===== src/rtl/bus_fifo_pkg.sv =====
// Shared widths, defaults and full-policy encodings for the per-driver FIFO bank.
// Defaults match the standard 4-driver, 16-bit, 8-deep bus configuration.
package bus_fifo_pkg;

  localparam int DEF_PCKG_SZ   = 16;
  localparam int DEF_DEEP_FIFO = 8;
  localparam int DEF_DRVRS     = 4;
  localparam int CNT_W         = $clog2(DEF_DEEP_FIFO + 1);

  // Full policy encodings for DROP_MODE.
  localparam int FIFO_REJECT    = 0;
  localparam int FIFO_OVERWRITE = 1;

  typedef logic [DEF_PCKG_SZ-1:0] word_t;
  typedef logic [CNT_W-1:0]       count_t;

endpackage


===== src/rtl/fifo_channel.sv =====
// Single first-word-fall-through FIFO with occupancy status, selectable
// full policy and a sticky, set-dominant overflow flag.
module fifo_channel
  import bus_fifo_pkg::*;
#(
  parameter  int pckg_sz   = DEF_PCKG_SZ,
  parameter  int deep_fifo = DEF_DEEP_FIFO,
  parameter  int AF_TH     = deep_fifo - 2,
  parameter  int DROP_MODE = FIFO_REJECT,
  localparam int CW        = $clog2(deep_fifo + 1),
  localparam int PW        = $clog2(deep_fifo)
) (
  input  logic               clk,
  input  logic               reset,
  input  logic               push,
  input  logic [pckg_sz-1:0] D_push,
  input  logic               pop,
  input  logic               clr_ovf,
  output logic [pckg_sz-1:0] D_pop,
  output logic               pndng,
  output logic               full,
  output logic               almost_full,
  output logic [CW-1:0]      count,
  output logic               ovf
);

  logic [pckg_sz-1:0] mem_q [deep_fifo];
  logic [PW-1:0]      rd_ptr_q, rd_ptr_d, wr_ptr_q, wr_ptr_d;
  logic [CW-1:0]      count_q, count_d;
  logic               ovf_q, ovf_d;
  logic               is_empty, is_full, do_pop, ovf_set, wr_en, rd_adv;

  // Depth need not be a power of two, so wrap explicitly.
  function automatic logic [PW-1:0] ptr_inc(input logic [PW-1:0] p);
    return (p == PW'(deep_fifo - 1)) ? '0 : p + PW'(1);
  endfunction

  assign is_empty = (count_q == '0);
  assign is_full  = (count_q == CW'(deep_fifo));

  // NOTE: every always_comb output gets a value on every path, so no latches.
  always_comb begin
    do_pop   = pop && !is_empty;
    ovf_set  = push && is_full && !do_pop;
    wr_en    = push && (!is_full || do_pop || (DROP_MODE == FIFO_OVERWRITE));
    rd_adv   = do_pop || (ovf_set && (DROP_MODE == FIFO_OVERWRITE));
    rd_ptr_d = rd_adv ? ptr_inc(rd_ptr_q) : rd_ptr_q;
    wr_ptr_d = wr_en  ? ptr_inc(wr_ptr_q) : wr_ptr_q;
    count_d  = count_q;
    if (wr_en && !rd_adv)      count_d = count_q + CW'(1);
    else if (!wr_en && rd_adv) count_d = count_q - CW'(1);
    ovf_d    = ovf_set || (ovf_q && !clr_ovf);
  end

  always_ff @(posedge clk) begin
    if (reset) begin
      rd_ptr_q <= '0;
      wr_ptr_q <= '0;
      count_q  <= '0;
      ovf_q    <= 1'b0;
    end else begin
      rd_ptr_q <= rd_ptr_d;
      wr_ptr_q <= wr_ptr_d;
      count_q  <= count_d;
      ovf_q    <= ovf_d;
    end
  end

  // NOTE: storage is not reset; D_pop is masked by count so stale words never leak.
  always_ff @(posedge clk) begin
    if (!reset && wr_en) mem_q[wr_ptr_q] <= D_push;
  end

  assign D_pop       = is_empty ? '0 : mem_q[rd_ptr_q];
  assign pndng       = !is_empty;
  assign full        = is_full;
  assign almost_full = (count_q >= CW'(AF_TH));
  assign count       = count_q;
  assign ovf         = ovf_q;

endmodule


===== src/rtl/bus_fifo_bank.sv =====
// Bank of independent FIFOs, one per bus driver, feeding the bus arbiter.
module bus_fifo_bank
  import bus_fifo_pkg::*;
#(
  parameter  int pckg_sz   = DEF_PCKG_SZ,
  parameter  int deep_fifo = DEF_DEEP_FIFO,
  parameter  int drvrs     = DEF_DRVRS,
  parameter  int AF_TH     = deep_fifo - 2,
  parameter  int DROP_MODE = FIFO_REJECT,
  localparam int CW        = $clog2(deep_fifo + 1)
) (
  input  logic                           clk,
  input  logic                           reset,
  input  logic [drvrs-1:0]               push,
  input  logic [drvrs-1:0][pckg_sz-1:0]  D_push,
  input  logic [drvrs-1:0]               pop,
  output logic [drvrs-1:0][pckg_sz-1:0]  D_pop,
  output logic [drvrs-1:0]               pndng,
  output logic [drvrs-1:0]               full,
  output logic [drvrs-1:0]               almost_full,
  output logic [drvrs-1:0][CW-1:0]       count,
  output logic [drvrs-1:0]               ovf,
  input  logic [drvrs-1:0]               clr_ovf
);

  for (genvar i = 0; i < drvrs; i++) begin : g_ch
    fifo_channel #(
      .pckg_sz  (pckg_sz),
      .deep_fifo(deep_fifo),
      .AF_TH    (AF_TH),
      .DROP_MODE(DROP_MODE)
    ) u_fifo (
      .clk        (clk),
      .reset      (reset),
      .push       (push[i]),
      .D_push     (D_push[i]),
      .pop        (pop[i]),
      .clr_ovf    (clr_ovf[i]),
      .D_pop      (D_pop[i]),
      .pndng      (pndng[i]),
      .full       (full[i]),
      .almost_full(almost_full[i]),
      .count      (count[i]),
      .ovf        (ovf[i])
    );
  end

endmodule


===== config.mk =====
export PLATFORM = asap7
export DESIGN_NAME = bus_fifo_bank
export DESIGN_NICKNAME = d
export VERILOG_FILES = /design/src/rtl/bus_fifo_pkg.sv /design/src/rtl/fifo_channel.sv /design/src/rtl/bus_fifo_bank.sv
export SDC_FILE = /design/constraint.sdc
export NUM_CORES = 1
export LEC_CHECK = 0
export BUFFER_PORTS_ARGS = -buffer_cell BUFx3_ASAP7_75t_R
export CORE_MARGIN = 2
export CORE_UTILIZATION = 52
export CORNER = TC
export CTS_BUF_LIST = BUFx2_ASAP7_75t_R
export CTS_CLUSTER_SIZE = 16
export DETAILED_ROUTE_END_ITERATION = 8
export PLACE_DENSITY = 0.83
export SETUP_SLACK_MARGIN = 50.0
export SYNTH_ARGS = -nofsm -noshare
export SYNTH_HDL_FRONTEND = slang
export SYNTH_SLANG_ARGS = --single-unit

===== constraint.sdc =====
# times in ps, capacitances in fF
create_clock -name clk -period 710 [get_ports clk]
set_input_delay 142 -clock clk [delete_from_list [all_inputs] [get_ports clk]]
set_output_delay 142 -clock clk [all_outputs]
set_load 0.5 [all_outputs]

==> results of run 1 <==
## flip-flops by register name, summed over array words and instances, names as in the netlist, named ones only
name / count
g_ch.u_fifo.count: 16
g_ch.u_fifo.mem_q: 512
g_ch.u_fifo.ovf: 4
g_ch.u_fifo.rd_ptr_q: 12
g_ch.u_fifo.wr_ptr_q: 12
## critical path, stage by stage, from the launching register on
cell and delay (ps):
DFFHQNx3 72, BUFx6f 43, OA211x2 92, OR3x1 31, AND3x1 21, BUFx3 20
## power by group
part           total (mW)  internal (mW)  leakage (nW)  switching (mW)
sequential           1.24           1.15           127          0.0933
combinational       0.827          0.436           251           0.391
clock               0.583          0.225          12.2           0.359
## worst paths after layout
path | start | depth (start not counted) | to
worst min register to register | g_ch[1].u_fifo.rd_ptr_q[0] | 2 | flip-flop
worst max-delay path | flip-flop | 5 | D_pop[25]
worst max register to register | g_ch[2].u_fifo.count[2] | 5 | g_ch[2].u_fifo.mem_q[0][5]
worst min-delay path | D_push[36] | 2 | g_ch[2].u_fifo.mem_q[0][4]
## placed cells by master, fill, tap and decap left out, types with 4 or more instances in the layout
master / n
OAI21x1: 4
BUFx2: 155
AOI211x1: 12
AND3x1: 544
INVx2: 21
AND2x2: 20
OR5x1: 4
BUFx3: 190
INVx1: 499
AND2x4: 4
AO21x1: 229
DFFHQNx3: 4
OA211x2: 268
AO22x1: 4
OR2x2: 14
OA22x2: 4
FAx1: 4
XOR2x2: 4
AOI221x1: 4
OA21x2: 20
NAND3x2: 4
BUFx6f: 4
AND3x4: 9
NOR2x1: 12
OR4x1: 12
AOI21x1: 68
AO21x2: 303
NAND2x1: 275
NAND2x2: 21
DFFHQNx1: 564
AND4x1: 4
OR3x1: 132
## cell usage after synthesis (14+ instances only)
master	number	area share, %
AND2x2	20	0.42
AND3x1	544	12
NAND2x2	21	0.74
OR2x2	14	0.30
AO21x2	303	7.5
BUFx2	160	2.8
OA21x2	20	0.50
BUFx6f	16	0.57
INVx1	500	5.3
AO21x1	229	4.9
OR3x1	132	2.8
DFFHQNx1	568	40
OA211x2	268	7.6
AOI21x1	68	1.9
NAND2x1	275	5.8
BUFx12f	43	2.7
BUFx3	45	0.96
## area by class of cell
cell class	instances	area, um^2
Multi-Input combinational cell	1984	195
Timing Repair Buffer	195	17.4
Sequential cell	568	166
Inverter	501	22.0
Clock buffer	155	11.3
Clock inverter	25	1.63
Fill cell	3976	361
Tap cell	258	7.52
## per-stage QoR
stage / setup WS (ps) / hold slack [ps] / total power, mW / instances
global route: 52.0 / 20.6 / 2.74 / 3686
global placement: 216 / 64.8 / 2.09 / 3506
CTS: 74.1 / 28.3 / 2.65 / 3686
floorplan: 356 / 63.6 / 1.95 / 3321
finish: 67.1 / 41.1 / 2.65 / 3686
detailed placement: 215 / 64.9 / 2.10 / 3506
## cells by family after synthesis
| kind of cell | count (synthesis) |
|---|---|
| adder cells (fa/ha/maj) | 4 |
| flip-flops | 568 |
| XOR/XNOR | 4 |
| buffers and inverters | 769 |
| AO/OA/AOI/OAI | 916 |
| AND/OR/NAND/NOR | 1060 |
## per-layer routing
| metal | up-vias | track usage (%) | wire, um |
|---|---|---|---|
| M7 | - | 0 | 0 |
| M4 | 256 | 3.00 | 1160 |
| M6 | 0 | 0 | 0 |
| M5 | 0 | 2.27 | 248 |
| M1 | 11300 | - | - |
| M2 | 15600 | 23.2 | 3220 |
| M3 | 1982 | 19.4 | 4170 |
## timing repair
item / 4_1_cts / 5_1_grt
endpoints found under the hold margin: 0 / 0
setup endpoints to repair: 0 / 3
resized for setup: 0 / 1
==> impl_metrics.toml, run 1 <==
[outcome]
status = "complete, but fails checks"
violations = "max-slew violations"

[pwr]
peakVddDrop_v = 0.00219
cellPowerDensity_nw_per_um2 = 6310
p_leak_nw = 390

[global_routing]
first_global_vias = 25800
overflow = 0
grt_max_degree = 129
grt_pass1_wl_um = 13500
grtUsageTotal_pct = 9.81

[yosys]
ys_types = 35
synth_cells = 3321
syn_nets = 3403
netlist_area_um2 = 412
async_flop_share_pct = 0
synth_xor_area_share_pct = 0.156
synthFlopType = "DFFHQNx1"
synth_comb_area_leader = "compound AO/OA/AOI/OAI gates"
ys_warn_count = 1
avgSynthCellArea_um2 = 0.124
synth_compound_area_share_pct = 23.5
synthAdderAreaFrac_pct = 0.198
yosys.area_share.simple_pct = 23.5
seq_area_frac_synth_pct = 40.2
ys_seq_elements = 568

[die]
fp.coreArea_um2 = 781
rows = 103
start_util_pct = 52.8
die_h_um = 32.1
die_w_um = 32.1
die_area_um2 = 1030
io_pins = 174

[routing]
first_iter_violations = 937
route.detailed.drc = 0
dr.pass1.iters = 4
routed_wl_um = 8800
post_drt_wl_per_cell_um = 2.39
viasPerCell = 7.90
postRouteAntennaNets = 0
vias = 29100

[layout]
final_core_util_pct = 53.8
drive_gt1_share_pct = 30.8
area_delta_synth_final_pct = 2.02
fin_nets = 3432
design_area_um2 = 420
insertedDiodeCount = 0

[placed_design]
gp_congestion = 0.537
hpwl_um = 5310
placed_cell_area_um2 = 407
numPortBuffers = 173

[critical_path]
cp-end-kind = "primary output"
cp-start-kind = "flip-flop"
worst-endpoint-arrival_ps = 501
crit_fanout = 128
worstSetupPathType = "flip-flop to primary output"
worstPathRequired_ps = 568
rrSetupSlack_ps = 294

[clock_tree]
ctsHoldBuffers = 0
postCtsSetupRepairBufs = 0
cts_tree = "done"
cts.path.max_buffers = 3
h-tree-depth = 3
clkTransAtPathRegs_ps = 29
cts_buffers = 100
cts_num_sinks = 568
cts_root_buffer = "BUFx2"
clock_latency_ps = 125

[timing]
worst_pin_slew_ps = 349
finalCritPeriodShare_pct = 90.5
timing.slew.headroom_pct = -9.15
grt_setup_unrepaired = "no"
fin_tns_setup_ps = 0
max_freq_mhz = 1560
setup_viol = 0
hold_viol = 0
fin_crit_ps = 643
skew_ps = 15.5
drv_slew = 117

[job]
max_cap_viol_count = 0

[min_path]
hold_class = "primary input to flip-flop"
(Power assumes the default switching activity.)
==> run 2, diff against run 1 <==
Settings changed: CELL_PAD_IN_SITES_DETAIL_PLACEMENT from default to 2, CELL_PAD_IN_SITES_GLOBAL_PLACEMENT from default to 2, CORE_UTILIZATION 52 to 45, PLACE_DENSITY 0.83 to 0.95.
==> run 2 against run 1 <==
  * The flow now finishes without violations
  * Register-to-register slack lost 9 ps
  * Wire length is 19% higher
  * Design area increased by 0.24%
  * Clock power rose by 2%
  * Critical path depth grew 1
  * Flip-flop and latch count stayed put
  * Total power grew 0.73%
  * Cell count grew 0.65%
  * Largest power group unchanged
==> impl_metrics.toml, run 2 (synthesis gave the netlist of run 1 again) <==
[outcome]
status = "finished, final reports clean"

[placed_design]
gp_congestion = 0.549
hpwl_um = 6450
placed_cells_incl_taps = 3529
post-place-ws_ps = 192
placed_cell_area_um2 = 408
numPortBuffers = 173

[layout]
insertedDiodeCount = 0
drive_gt1_share_pct = 31.0
final_cell_mix = "DFFHQNx1 (564), AND3x1 (544), INVx1 (496), AO21x2 (303), NAND2x1 (275)"
design_area_um2 = 421
final_core_util_pct = 46.6
fin_nets = 3437
regMostFlops = "g_ch.u_fifo.mem_q"
largest_reg_flops = 512
final_common_cell = "DFFHQNx1"
area_delta_synth_final_pct = 2.26
final_cells = 3710

[clock_tree]
cts_tree = "done"
cts_num_sinks = 568
clock_latency_ps = 126
cts_buffers = 102
cts.path.max_buffers = 3
clkTransAtPathRegs_ps = 28
ctsHoldBuffers = 0
h-tree-depth = 3
cts_root_buffer = "BUFx2"

[global_routing]
grt_pass1_wl_um = 16000
grt_max_degree = 77
grtUsageTotal_pct = 10.4
first_global_vias = 29100
overflow = 0

[critical_path]
rrSetupSlack_ps = 285
worst-endpoint-arrival_ps = 472
ff2ff_path_depth = 5
cp-end-kind = "primary output"
crit_fanout = 56
worstSetupPathType = "flip-flop to primary output"
cp_cell_sequence = "BUFx10, NAND2x1, OA211x2, OR3x1, AND3x1, BUFx3"
cp_slowest_cell = "DFFHQNx3"
cp-start-kind = "flip-flop"
cpPeakStageDelay_ps = 131
worstPathRequired_ps = 568

[timing]
max_freq_mhz = 1630
fin_tns_setup_ps = 0
fin_ws_ps = 95.5
setup_viol = 0
drv_slew = 0
whs_ps = 40.6
fin_crit_ps = 614
skew_ps = 11.6
hold_viol = 0
grt_setup_unrepaired = "no"
worst_pin_slew_ps = 211
finalCritPeriodShare_pct = 86.5
timing.slew.headroom_pct = 34.1

[routing]
post_drt_wl_per_cell_um = 2.83
dr.pass1.iters = 4
postRouteAntennaNets = 0
viasPerCell = 8.05
routed_wl_um = 10500
route.detailed.drc = 0
first_iter_violations = 616
vias = 29900

[die]
io_pins = 174
die_area_um2 = 1170
die_h_um = 34.3
fp.coreArea_um2 = 905
die_w_um = 34.3
rows = 111
start_util_pct = 45.5

[min_path]
hold_class = "primary input to flip-flop"
whs_path_depth = 2

[job]
max_cap_viol_count = 0

[pwr]
peakVddDrop_v = 0.00137
p_total_mw = 2.67
p_leak_nw = 391
cellPowerDensity_nw_per_um2 = 6340
==> run 2: worst max-delay path, delay by kind of cell, from the launching register on <==
kind,cells,cell delay [ps]
DFF,1,131
and+or+nand+nor,3,65
AOI/OAI and AO/OA,1,41
buffers and inverters,2,85
==> run 2: layout make-up <==
| type | count | area [um^2] |
|---|---|---|
| multi-input combinational | 1984 | 195 |
| clock buffer | 166 | 12.1 |
| timing repair buffer | 198 | 17.7 |
| inverter | 501 | 22.0 |
| fill | 5881 | 483 |
| tap | 278 | 8.11 |
| sequential | 568 | 166 |
| clock inverter | 15 | 0.904 |
==> run 2: worst paths after layout <==
check                                                 from                     endpoint
worst min register to register  g_ch[1].u_fifo.mem_q[5][7]   g_ch[1].u_fifo.mem_q[5][7]
worst max register to register     g_ch[3].u_fifo.count[2]   g_ch[3].u_fifo.mem_q[0][6]
worst min-delay path                            D_push[13]  g_ch[0].u_fifo.mem_q[0][13]
worst max-delay path                             flip-flop                    D_pop[23]
==> run 2: where the power goes <==
group | switching, mW | total [mW] | leakage (nW) | internal (mW)
logic | 0.402 | 0.829 | 251 | 0.427
registers | 0.101 | 1.25 | 127 | 1.15
clock network | 0.358 | 0.592 | 12.1 | 0.234
total | 0.861 | 2.67 | 391 | 1.81
==> run 2: metal layers <==
| metal | global-route usage (%) | wire length [um] | vias up |
|---|---|---|---|
| M1 | - | - | 11300 |
| M2 | 23.2 | 4040 | 16900 |
| M3 | 22.0 | 5250 | 1385 |
| M4 | 2.67 | 893 | 259 |
| M5 | 2.46 | 309 | 2 |
| M6 | 0 | 1 | 0 |
| M7 | 0 | 0 | - |
==> run 2: timing repair <==
action                     CTS  global route
setup endpoints to repair    0            37
gates resized for setup      0             4
setup buffers                0             0
==> run 3, diff against run 2 <==
Settings changed: ABC_AREA from default to 1, CORE_ASPECT_RATIO from default to 1.75, SYNTH_HIERARCHICAL from default to 1, SYNTH_MINIMUM_KEEP_SIZE from default to 0.
==> run 3 against run 2 <==
  * Hold slack got worse by 8.8 ps
  * Critical path type unchanged
  * Critical endpoint is now D_pop[40]
  * Cell count fell by 5.2%
  * Register-to-register slack lost 39 ps
==> impl_metrics.toml, run 3 <==
[outcome]
status = "finished, final reports clean"

[critical_path]
r2r_end = "g_ch[3].u_fifo/mem_q[2][14]"
path_delay_family = "buffers and inverters"
path_common_cell = "AO21x1"
worst-path-buf-inv = 3
cp-start-kind = "flip-flop"
worstSetupPathType = "flip-flop to primary output"
cp_cell_sequence = "BUFx3, INVx2, AO21x1, AO21x1, AO21x1, AOI21x1, BUFx3"
worst-endpoint-arrival_ps = 476
cpPeakStageDelay_ps = 74
r2r_start = "g_ch[3].u_fifo/count[3]"
rrSetupSlack_ps = 247
worstPathRequired_ps = 568
cp_slowest_cell = "INVx2"
ff2ff_path_depth = 9
crit_fanout = 33
cp-end-kind = "primary output"

[layout]
final_cell_mix = "AO21x1 (716), DFFHQNx1 (564), OAI21x1 (528), INVx1 (266), OR4x1 (256)"
fin_nets = 3236
regMostFlops = "g_ch.u_fifo/mem_q"
insertedDiodeCount = 0
final_cells = 3516
final_common_cell = "AO21x1"
drive_gt1_share_pct = 16.8
area_delta_synth_final_pct = 2.90
largest_reg_flops = 512
nFillCells = 5408

[yosys]
netlist_area_um2 = 406
yosys.area.top_type = "DFFHQNx1"
ys_seq_elements = 568
synthFlopType = "DFFHQNx1"
ys_top_cells_by_count = "AO21x1 (716), DFFHQNx1 (568), OAI21x1 (528), INVx1 (272), OR4x1 (256)"
synthTopCellsByArea = "DFFHQNx1 (41%), AO21x1 (15%), OAI21x1 (15%)"
syn_nets = 3206
seq_area_frac_synth_pct = 40.8
ys_types = 27
ys_warn_count = 36
avgSynthCellArea_um2 = 0.130
async_flop_share_pct = 0
yosysMostFrequentCell = "AO21x1"
synth_top_area_share_pct = 40.8
synth_cells = 3124

[global_routing]
grtUsagem4_pct = 2.87
top_usage_layer = "M3"
grt_use_m3_pct = 29.1
use_m2_pct = 22.8
grt_pass1_wl_um = 17700
grtUsageTotal_pct = 12.1
first_global_vias = 29500
overflow = 0
grt_max_degree = 65

[clock_tree]
h-tree-depth = 3
clock_latency_ps = 128
cts.path.max_buffers = 3
clkTransAtPathRegs_ps = 31
cts_root_buffer = "BUFx2"
cts_buffers = 94
cts_tree = "done"
cts_num_sinks = 568
ctsHoldBuffers = 0

[timing]
finalCritPeriodShare_pct = 87.0
drv_slew = 0
fin_tns_setup_ps = 0
hold_viol = 0
setup_viol = 0
skew_ps = 11.3
max_freq_mhz = 1620
worst_pin_slew_ps = 266
grt_setup_unrepaired = "no"
fin_crit_ps = 618
timing.slew.headroom_pct = 16.8

[pwr]
cellPowerDensity_nw_per_um2 = 7540
p_leak_nw = 356
peakVddDrop_v = 0.00172

[die]
die_w_um = 26.7
rows = 146
start_util_pct = 45.5
fp.coreArea_um2 = 892
die_h_um = 43.7
die_area_um2 = 1170
io_pins = 174

[placed_design]
placed_cells_incl_taps = 3350
gp_congestion = 0.565
hpwl_um = 7530
numPortBuffers = 173

[min_path]
hp-start = "D_push[54]"
hold_class = "primary input to flip-flop"
worstHoldEndpoint = "g_ch[3].u_fifo/mem_q[3][6]"
whs_path_depth = 2

[routing]
vias = 29900
viasPerCell = 8.51
routed_wl_um = 12000
post_drt_wl_per_cell_um = 3.41
m2Wirelength_um = 3760
first_iter_violations = 517
m4_wirelength_um = 1050
route.m3.wl_um = 6830
route.detailed.drc = 0
postRouteAntennaNets = 0
dr.pass1.iters = 4

[job]
max_cap_viol_count = 0
run 3: changes by cell type in the layout (fill, tap and decap cells not counted), moves of 80 or more:
cell / delta
INVx1: -230
AO21x2: -303
NOR2x1: +80
OR4x1: +244
OAI21x1: +524
NAND2x1: -167
OR3x1: -112
OA211x2: -268
AO21x1: +487
AND3x1: -508
run 3: what timing repair did:
item                                    in CTS  in global routing
endpoints found under the setup margin      19                  0
setup buffers                                0                  0
resized for setup                            2                  0
run 3: metrics by stage:
stage	power, mW	worst slack [ps]	hold WS (ps)	utilization (%)	instance area [um^2]
2_1_floorplan	2.35	349	50.1	-	406
3_3_place_gp	2.57	186	51.0	45.5	406
3_5_place_dp	2.61	178	51.6	45.5	406
4_1_cts	3.15	93.4	18.6	46.8	418
5_1_grt	3.25	68.7	9.91	46.8	418
6_report	3.15	92.2	31.8	46.8	418
run 3: worst max-delay path by stage:
stage	end	start	slack, ps	depth (start not counted)
after CTS	D_pop[40]	flip-flop	93	7
after global routing	D_pop[40]	flip-flop	69	7
after detailed placement	g_ch[1].u_fifo/mem_q[2][12]	reset	178	7
after floorplan	g_ch[0].u_fifo/mem_q[2][2]	reset	349	8
final	D_pop[40]	flip-flop	92	7
after global placement	g_ch[1].u_fifo/mem_q[2][11]	reset	186	7
run 3: report_power, final:
part | switching (mW) | total, mW | internal [mW]
Clock | 0.356 | 0.563 | 0.207
Combinational | 0.571 | 1.07 | 0.502
Sequential | 0.180 | 1.51 | 1.33
run 3: layout make-up:
type | count | area [um^2] | area share, %
tap | 292 | 8.51 | 2.04
multi-input combinational | 1996 | 200 | 48.0
timing repair buffer | 214 | 18.8 | 4.51
inverter | 280 | 12.6 | 3.01
clock buffer | 145 | 10.6 | 2.53
sequential | 568 | 166 | 39.7
clock inverter | 21 | 1.24 | 0.297
run 3: worst reg2reg max path: stages (launching register included):
cell and delay [ps]:
DFFHQNx1 77, INVx4 19, NAND2x2 13, NOR2x2 14, AOI21x1 35, NAND2x2 79
NOR2x2 46, NAND2x2 85, OAI21x1 59, OAI21x1 15
run 3: metal layers:
layer  share of wire (%)  vias to the layer above
M7                     0                        -
M6                 0.017                        0
M5                   2.8                        2
M4                   8.8                      232
M3                    57                     1658
M2                    31                    17100
M1                     -                    10900
run 3: kinds of logic after synthesis:
family	after synthesis	synth area share (%)
adders and majority gates	4	0.201
and+or+nand+nor	584	14.1
DFF	568	40.8
AOI/OAI and AO/OA	1408	35.0
buffers and inverters	560	9.85
